### src/rtl/uart_pkg.sv
// Shared ASCII constants, parser state type and width helper
// for the UART hex word parser.
package uart_pkg;

  localparam logic [7:0] CH_SP = 8'h20;
  localparam logic [7:0] CH_CM = 8'h2C;
  localparam logic [7:0] CH_CR = 8'h0D;
  localparam logic [7:0] CH_LF = 8'h0A;
  localparam logic [7:0] CH_0  = 8'h30;
  localparam logic [7:0] CH_9  = 8'h39;
  localparam logic [7:0] CH_LA = 8'h61;
  localparam logic [7:0] CH_LFH = 8'h66;
  localparam logic [7:0] CH_UA = 8'h41;
  localparam logic [7:0] CH_UF = 8'h46;

  typedef enum logic [1:0] {
    ST_IDLE,
    ST_COLLECT,
    ST_OUTPUT,
    ST_DISCARD
  } parse_state_e;

  function automatic int data_width(input int digits);
    return 4 * digits;
  endfunction

endpackage

### src/rtl/hex_char_decode.sv
// Combinational ASCII classifier: hex digit value or
// word terminator (space, comma, CR, LF).
module hex_char_decode
  import uart_pkg::*;
(
  input  logic [7:0] char_i,
  output logic       is_digit_o,
  output logic       is_term_o,
  output logic [3:0] nibble_o
);

  always_comb begin
    is_digit_o = 1'b1;
    nibble_o   = '0;
    unique case (1'b1)
      (char_i >= CH_0 && char_i <= CH_9):
        nibble_o = 4'(char_i - CH_0);
      (char_i >= CH_LA && char_i <= CH_LFH):
        nibble_o = 4'(char_i - CH_LA + 8'd10);
      (char_i >= CH_UA && char_i <= CH_UF):
        nibble_o = 4'(char_i - CH_UA + 8'd10);
      default:
        is_digit_o = 1'b0;
    endcase
  end

  assign is_term_o = (char_i == CH_SP) || (char_i == CH_CM) ||
                     (char_i == CH_CR) || (char_i == CH_LF);

endmodule

### src/rtl/uart_hex_word_parser.sv
// Turns an ASCII hex byte stream into right-justified words
// on a valid/ready port, holding upstream off while a word waits.
module uart_hex_word_parser
  import uart_pkg::*;
#(
  parameter  int WORD_DIGITS = 8,
  localparam int DATA_WIDTH  = data_width(WORD_DIGITS)
) (
  input  logic                  clk,
  input  logic                  reset_i,
  input  logic                  s_valid_i,
  output logic                  s_ready_o,
  input  logic [7:0]            s_data_i,
  output logic                  m_valid_o,
  input  logic                  m_ready_i,
  output logic [DATA_WIDTH-1:0] m_data_o,
  output logic                  error_o
);

  localparam int CW = $clog2(WORD_DIGITS + 1);

  parse_state_e          state_q, state_d;
  logic [DATA_WIDTH-1:0] acc_q, acc_d;
  logic [DATA_WIDTH-1:0] data_q, data_d;
  logic [CW-1:0]         cnt_q, cnt_d;
  logic                  err_q, err_d;

  logic                  is_digit;
  logic                  is_term;
  logic [3:0]            nibble;
  logic                  accept;
  logic [DATA_WIDTH-1:0] shifted;

  hex_char_decode u_dec (
    .char_i     (s_data_i),
    .is_digit_o (is_digit),
    .is_term_o  (is_term),
    .nibble_o   (nibble)
  );

  assign s_ready_o = (state_q != ST_OUTPUT);
  assign m_valid_o = (state_q == ST_OUTPUT);
  assign m_data_o  = data_q;
  assign error_o   = err_q;
  assign accept    = s_valid_i && s_ready_o;
  assign shifted   = {acc_q[DATA_WIDTH-5:0], nibble};

  always_comb begin
    state_d = state_q;
    acc_d   = acc_q;
    cnt_d   = cnt_q;
    data_d  = data_q;
    err_d   = 1'b0;
    unique case (state_q)
      ST_IDLE, ST_COLLECT: begin
        if (accept) begin
          if (is_digit) begin
            if (cnt_q == CW'(WORD_DIGITS - 1)) begin
              data_d  = shifted;
              acc_d   = '0;
              cnt_d   = '0;
              state_d = ST_OUTPUT;
            end else begin
              acc_d   = shifted;
              cnt_d   = cnt_q + CW'(1);
              state_d = ST_COLLECT;
            end
          end else if (is_term) begin
            // a terminator with no digits pending is just whitespace
            if (state_q == ST_COLLECT) begin
              data_d  = acc_q;
              acc_d   = '0;
              cnt_d   = '0;
              state_d = ST_OUTPUT;
            end
          end else begin
            err_d   = 1'b1;
            acc_d   = '0;
            cnt_d   = '0;
            state_d = ST_DISCARD;
          end
        end
      end
      ST_OUTPUT: begin
        if (m_ready_i) state_d = ST_IDLE;
      end
      ST_DISCARD: begin
        if (accept && is_term) state_d = ST_IDLE;
      end
      default: state_d = ST_IDLE;
    endcase
  end

  always_ff @(posedge clk) begin
    if (reset_i) begin
      state_q <= ST_IDLE;
      acc_q   <= '0;
      cnt_q   <= '0;
      data_q  <= '0;
      err_q   <= 1'b0;
    end else begin
      state_q <= state_d;
      acc_q   <= acc_d;
      cnt_q   <= cnt_d;
      data_q  <= data_d;
      err_q   <= err_d;
    end
  end

endmodule

### config.mk
export PLATFORM = asap7
export DESIGN_NAME = uart_hex_word_parser
export DESIGN_NICKNAME = d
export VERILOG_FILES = /design/src/rtl/uart_pkg.sv /design/src/rtl/hex_char_decode.sv /design/src/rtl/uart_hex_word_parser.sv
export SDC_FILE = /design/constraint.sdc
export NUM_CORES = 1
export LEC_CHECK = 0
export BUFFER_PORTS_ARGS = -buffer_cell BUFx2_ASAP7_75t_R
export CORE_MARGIN = 3
export CORE_UTILIZATION = 45
export CORNER = BC
export CTS_CLUSTER_DIAMETER = 20
export DETAILED_ROUTE_END_ITERATION = 12
export PLACE_DENSITY = 0.65
export SLEW_MARGIN = 30
export SYNTH_ARGS = -nofsm -noshare
export SYNTH_HDL_FRONTEND = slang
export SYNTH_SLANG_ARGS = --single-unit
### constraint.sdc
# times in ps, capacitances in fF
create_clock -name clk -period 239 [get_ports clk]
set_clock_uncertainty 15 [all_clocks]
set_input_delay 11.95 -clock clk [delete_from_list [all_inputs] [get_ports clk]]
set_output_delay 11.95 -clock clk [all_outputs]
set_load 5 [all_outputs]
==> Word level (Yosys, flattened, before mapping) <==
Cells that the tools add are included.
{ "word_totals": {"reg_bits": 71, "in_bits": 12, "out_inout_bits": 35, "word_cells": 74} }
{ "classes": {"addsub": 6, "magnitude_cmp": 6, "n_eq_ne": 15, "mux": 23, "bitwise_logic": 2, "n_reduce_logical": 17} }
{ "op_table": {"columns": ["operator", "n"], "rows": [
  ["2-to-1 mux 32 bit", 8],
  ["== test 8 x 4 -> 1 bit, second input constant", 2],
  ["== test 8 x 6 -> 1 bit, second input constant", 2],
  [">= comparator 8 x 7 -> 1 bit, second input constant", 2],
  ["<= comparator 8 x 7 -> 1 bit, second input constant", 2],
  ["2-to-1 mux 4 bit", 4],
  ["2-to-1 mux 2 bit", 7],
  ["case mux 4 bit (3 select lines)", 1],
  ["subtractor 4 x 1 -> 4 bit, second input constant", 3],
  ["adder 4 bit, second input constant", 2],
  [">= comparator 8 x 6 -> 1 bit, second input constant", 1],
  ["<= comparator 8 x 6 -> 1 bit, second input constant", 1],
  ["inequality test 2 bit, second input constant", 3],
  ["case mux 2 bit (3 select lines)", 1],
  ["logical AND 1 bit", 5],
  ["AND reduction 5 bit", 1],
  ["adder 4 x 1 -> 4 bit, second input constant", 1],
  ["== test 2 bit, second input constant", 2],
  ["== test 4 x 3 -> 1 bit, second input constant", 1],
  ["inequality test 2 x 1 -> 1 bit, second input constant", 2],
  ["inequality test 4 bit, second input constant", 1],
  ["AND reduction 4 bit", 1],
  ["nonzero test 2 bit", 2],
  ["OR reduction 4 bit", 1],
  ["9 further kinds", 13]
]} }

==> Longest topological paths before layout <==
{ "depth": {"word_depth": 8, "mapped_depth": 9, "mapped_depth_nobuf": 6} }

==> Modules after synthesis <==
Synthesis repeated with hierarchy kept, for this count alone.
{ "hier_totals": {"hier_cells": 422, "area_unflattened_um2": 51.730} }
{ "modules_own_cells": {"columns": ["module", "instances", "cells_per_inst", "area_each_um2", "seq_area_each_um2"], "rows": [
  ["uart_hex_word_parser", 1, 385, 48.172, 20.704],
  ["hex_char_decode", 1, 37, 3.558, 0.000]
]} }

==> Least setup slack after synthesis <==
No wires, ideal clock.
{ "synth_path": {"kind": "in2reg", "from": "input port s_data_i[1]", "to": "register data_q[6], in the netlist m_data_o[6]", "setup_time_ps": 15.0, "t_arrival_ps": 189.3, "required_ps": 209.0, "setup_slack_ps": 19.7, "path_stages": 9, "path_buffers": 3, "cell_sequence": "BUFx3 OA21x2 OR5x1 BUFx6f BUFx3 AND3x1 AO21x1 OR4x1 OAI21x1"} }
{ "synth_between": {"elab_chain_len": 6, "elab_cells_between_ends": 23, "classes_between": "6 x order compare; 5 x eq/ne; 2 x mux; 10 x reduce/logical"} }
{ "synth_lines": {"columns": ["item", "line", "source"], "rows": [
  ["start: declaration", "uart_hex_word_parser.sv:13", "input logic [7:0] s_data_i,"],
  [">= comparator 8 x 7 -> 1 bit (tied with other cells)", "hex_char_decode.sv:20", "(char_i >= CH_UA && char_i <= CH_UF):"],
  ["logical AND 1 bit (tied with other cells)", "hex_char_decode.sv:20", null],
  ["OR reduction 3 bit (no line) / logical OR 1 bit (equally long branches)", null, null],
  ["2-to-1 mux 1 bit / logical OR 1 bit (equally long branches)", "hex_char_decode.sv:15, hex_char_decode.sv:28", null],
  ["inequality test 2 x 1 -> 1 bit (no line) / nonzero test 2 bit (equally long branches)", null, null],
  ["AND reduction 5 bit (no line)", null, null],
  ["end signal: assignment", "uart_hex_word_parser.sv:105", "data_q <= data_d;"],
  ["end: declaration", "uart_hex_word_parser.sv:24", "logic [DATA_WIDTH-1:0] data_q, data_d;"]
]} }
Several ways; a longest one is shown, not always the timed one.
A chain may end at the register's enable or synchronous reset.

==> Final worst setup path <==
{ "layout_path": {"from": "register cnt_q[1]", "to": "register acc_q[21]"} }
{ "layout_between": {"elab_chain_len": 3} }
{ "layout_lines": {"columns": ["item", "line", "source"], "rows": [
  ["start: declaration", "uart_hex_word_parser.sv:25", "logic [CW-1:0] cnt_q, cnt_d;"],
  ["start signal: assignment", "uart_hex_word_parser.sv:104", "cnt_q <= cnt_d;"],
  ["== test 4 x 3 -> 1 bit", "uart_hex_word_parser.sv:58", "if (cnt_q == CW'(WORD_DIGITS - 1)) begin"],
  ["2-to-1 mux 32 bit", "uart_hex_word_parser.sv:58", null],
  ["2-to-1 mux 32 bit", "uart_hex_word_parser.sv:57", "if (is_digit) begin"],
  ["end signal: assignment", "uart_hex_word_parser.sv:97", "acc_q <= '0;"],
  ["end signal: assignment", "uart_hex_word_parser.sv:103", "acc_q <= acc_d;"],
  ["end: declaration", "uart_hex_word_parser.sv:23", "logic [DATA_WIDTH-1:0] acc_q, acc_d;"]
]} }
Every way passes these cells.

==> results.py <==
metrics = {
    "grt": {
        "grt_max_degree": 51,
        "track_usage": 0.0470,
        "overflow": 0,
        "grt_first_pass_wirelength_mm": 1.85,
        "grt_pass1_vias": 3807,
    },
    "timing": {
        "min_period_over_period": 0.875,
        "hold_viol": 0,
        "finalSetupViolations": 0,
        "min_period_ps": 209,
        "tns_ps": 0,
        "relSlewSlack": 0.723,
        "drv_slew": 0,
        "rsz0062_at_grt": "no",
        "fmax_mhz": 4780,
        "worst_slew_pin_slew_ps": 88.6,
    },
    "synthesis": {
        "syn-num-nets": 458,
        "synth_top_area_frac": 0.366,
        "synth.yosys.seq_area_share": 0.366,
        "postSynth.asyncResetShare": 0,
        "synth_top_area_cell": "DFFHQNx1",
        "ys_types": 32,
        "ys_ff_latch": 71,
        "synth_area_um2": 56.5,
        "syn_avg_cell_area_um2": 0.127,
        "synthTopCellsByCount": "71 x DFFHQNx1, 49 x INVx1, 37 x AO21x1",
        "synth_area_leaders": "DFFHQNx1 37%, OAI22x1 7.7%, OAI21x1 6.2%",
        "yosys_most_used_dff": "DFFHQNx1",
        "synth.most_common_cell": "DFFHQNx1",
        "synthCells": 446,
        "yosysWarnings": 1,
    },
    "drt": {
        "wl_m3_um": 553,
        "drc": 0,
        "wirelength_mm": 1.13,
        "viasPerCell": 6.88,
        "m4_length_um": 79,
        "dr_total_vias": 3989,
        "wl_m2_um": 457,
        "wl_per_cell_um": 1.96,
        "first_pass_iters": 3,
        "final_antenna_net_count": 0,
        "drt_first_iter_violations": 67,
    },
    "die": {
        "die_y_um": 17.2,
        "start_util": 0.468,
        "ioPinCount": 47,
        "die-area_um2": 296,
        "core-area_um2": 121,
        "rows": 40,
        "fp.dieW_um": 17.2,
    },
    "critical_path": {
        "worstReg2RegStart": "cnt_q[1]$_SDFFE_PP0P_",
        "slowest_stage": "DFFHQNx1",
        "cp_slowest_stage_delay_ps": 49,
        "r2r_cells": 7,
        "path_max_fanout": 15,
        "path_class": "register to register",
        "cp.required_ps": 263,
        "reg2reg_to": "acc_q[21]$_SDFFE_PP0P_",
        "worstPathCellList": "NOR2x1 > AND3x1 > AO21x1 > AO211x2 > BUFx6f > OAI22x1 > AND2x2",
        "timing.reg2reg.setup_slack_ps": 30,
        "cp.arrival_ps": 234,
        "start_kind": "register",
        "worstSetupEndpointType": "register",
    },
    "layout": {
        "drive_gt1_frac": 0.368,
        "final_nets": 507,
        "instances_no_fill": 580,
        "n_antenna_cell": 0,
        "areaGrowthSynthToFinish_pct": 12.6,
    },
    "hold_path": {
        "hold_start": "s_data_i[6]",
        "hold_class": "input port to register",
        "whs_path_depth": 5,
        "whs_endpoint": "acc_q[1]$_SDFFE_PP0P_",
    },
    "clock_network": {
        "cts_tree": "built",
        "clk_pin_slew_ps": 17,
        "clock_path_buffers": 2,
        "root_buffer": "BUFx4",
        "h-tree-depth": 3,
        "tritoncts.num_buffers": 9,
        "insertion_delay_ps": 47,
        "cts_resized": 0,
        "cts_sinks": 71,
    },
    "pwr": {
        "power.density_nw_per_um2": 14400,
        "leakage_nw": 41.8,
        "peakVddDrop_v": 0.00622,
    },
    "place": {
        "numPlacedInstances": 551,
        "io_buffers": 46,
        "gp_congestion": 0.535,
        "dp_hpwl_um": 799,
    },
    "flow_run": {
        "cap_violations": 0,
    },
    "outcome": {
        "status": "finished, final reports clean",
    },
}
## sequential cells by signal (all words and copies together), names as in the netlist
| signal | flops |
|---|---|
| cnt_q | 4 |
| state_q | 2 |
| acc_q | 32 |
| error_o | 1 |
| m_data_o | 32 |
## stage by stage
stage	utilization	total power, mW	worst slack (ps)	area, um2	hold WS (ps)
2_1_floorplan	-	0.569	19.7	56.5	4.91
3_3_place_gp	0.504	0.583	-5.42	60.8	20.3
3_5_place_dp	0.504	0.583	-6.23	60.8	20.3
4_1_cts	0.527	0.919	31.8	63.6	0.927
5_1_grt	0.527	0.939	22.0	63.6	1.11
6_report	0.527	0.916	29.9	63.6	1.90
## layout by cell type (no fill, tap or decap)
| cell | instances |
|---|---|
| DFFHQNx1 | 71 |
| OR2x2 | 34 |
| AO33x2 | 2 |
| AO31x2 | 1 |
| OA211x2 | 4 |
| AOI211x1 | 4 |
| XNOR2x2 | 1 |
| AO211x2 | 1 |
| OR3x1 | 2 |
| OA21x2 | 10 |
| AND3x1 | 32 |
| OA31x2 | 1 |
| OAI21x1 | 30 |
| AOI21x1 | 8 |
| OR5x1 | 4 |
| OR4x1 | 32 |
| BUFx4 | 9 |
| NAND2x1 | 6 |
| NOR2x1 | 4 |
| BUFx6f | 9 |
| XOR2x2 | 1 |
| BUFx12 | 2 |
| AND2x2 | 31 |
| AO21x1 | 37 |
| OAI22x1 | 30 |
| AND5x1 | 3 |
| OA22x2 | 1 |
| INVx3 | 1 |
| BUFx2 | 60 |
| INVx1 | 49 |
| BUFx4f | 3 |
| AND4x1 | 3 |
| NOR3x1 | 1 |
| BUFx3 | 12 |
| NOR2x2 | 1 |
## worst max-delay path, delay by kind of cell, from the launching register on
family | cells | cell delay [ps]
buffers and inverters | 1 | 19
AND/OR/NAND/NOR | 3 | 55
AO/OA/AOI/OAI | 3 | 57
flip-flops | 1 | 49
## power by group
group	internal (mW)	leakage [nW]	switching, mW
Clock	0.183	1.49	0.161
Combinational	0.0464	28.6	0.0698
Sequential	0.451	11.7	0.00543
Total	0.680	41.8	0.236
## how the worst max path moves through the flow
stage / startpoint / endpoint / cells past startpoint
finish: cnt_q[1]$_SDFFE_PP0P_ / acc_q[21]$_SDFFE_PP0P_ / 7
global route: cnt_q[1]$_SDFFE_PP0P_ / acc_q[25]$_SDFFE_PP0P_ / 7
CTS: cnt_q[1]$_SDFFE_PP0P_ / acc_q[28]$_SDFFE_PP0P_ / 7
detailed placement: s_data_i[3] / cnt_q[2]$_SDFFE_PP0P_ / 8
global placement: s_data_i[3] / cnt_q[2]$_SDFFE_PP0P_ / 8
floorplan: s_data_i[1] / m_data_o[6]$_SDFFE_PP0P_ / 9
## cell type report
class                   count  area, um2
fillers                   699       57.1
multi-input cells         284       29.9
flip-flops and latches     71       20.7
repair buffers             80       6.66
well taps                  80       2.33
inverters                  49       2.14
clock buffers              15       1.81
clock inverters             1     0.0729
## layer usage
metal | up-vias | track usage | share of wire
M2 | 2136 | 0.101 | 0.40
M6 | 0 | 0 | 0
M7 | - | 0 | 0
M4 | 42 | 0.0180 | 0.070
M5 | 0 | 0.0156 | 0.038
M1 | 1651 | - | -
M3 | 160 | 0.0931 | 0.49
## logic make-up after synthesis
family / share of synthesized area
and+or+nand+nor: 0.252
AOI/OAI and AO/OA: 0.272
buffers and inverters: 0.104
DFF: 0.366
xor gates and xnor gates: 0.00568
## timing repair
action | 4_1_cts | 5_1_grt
hold endpoints to repair | 14 | 0
hold buffers | 13 | 0
setup endpoints to repair | 0 | 0
setup buffers | 0 | 0
Note: power is estimated with default switching activity, not from simulation.
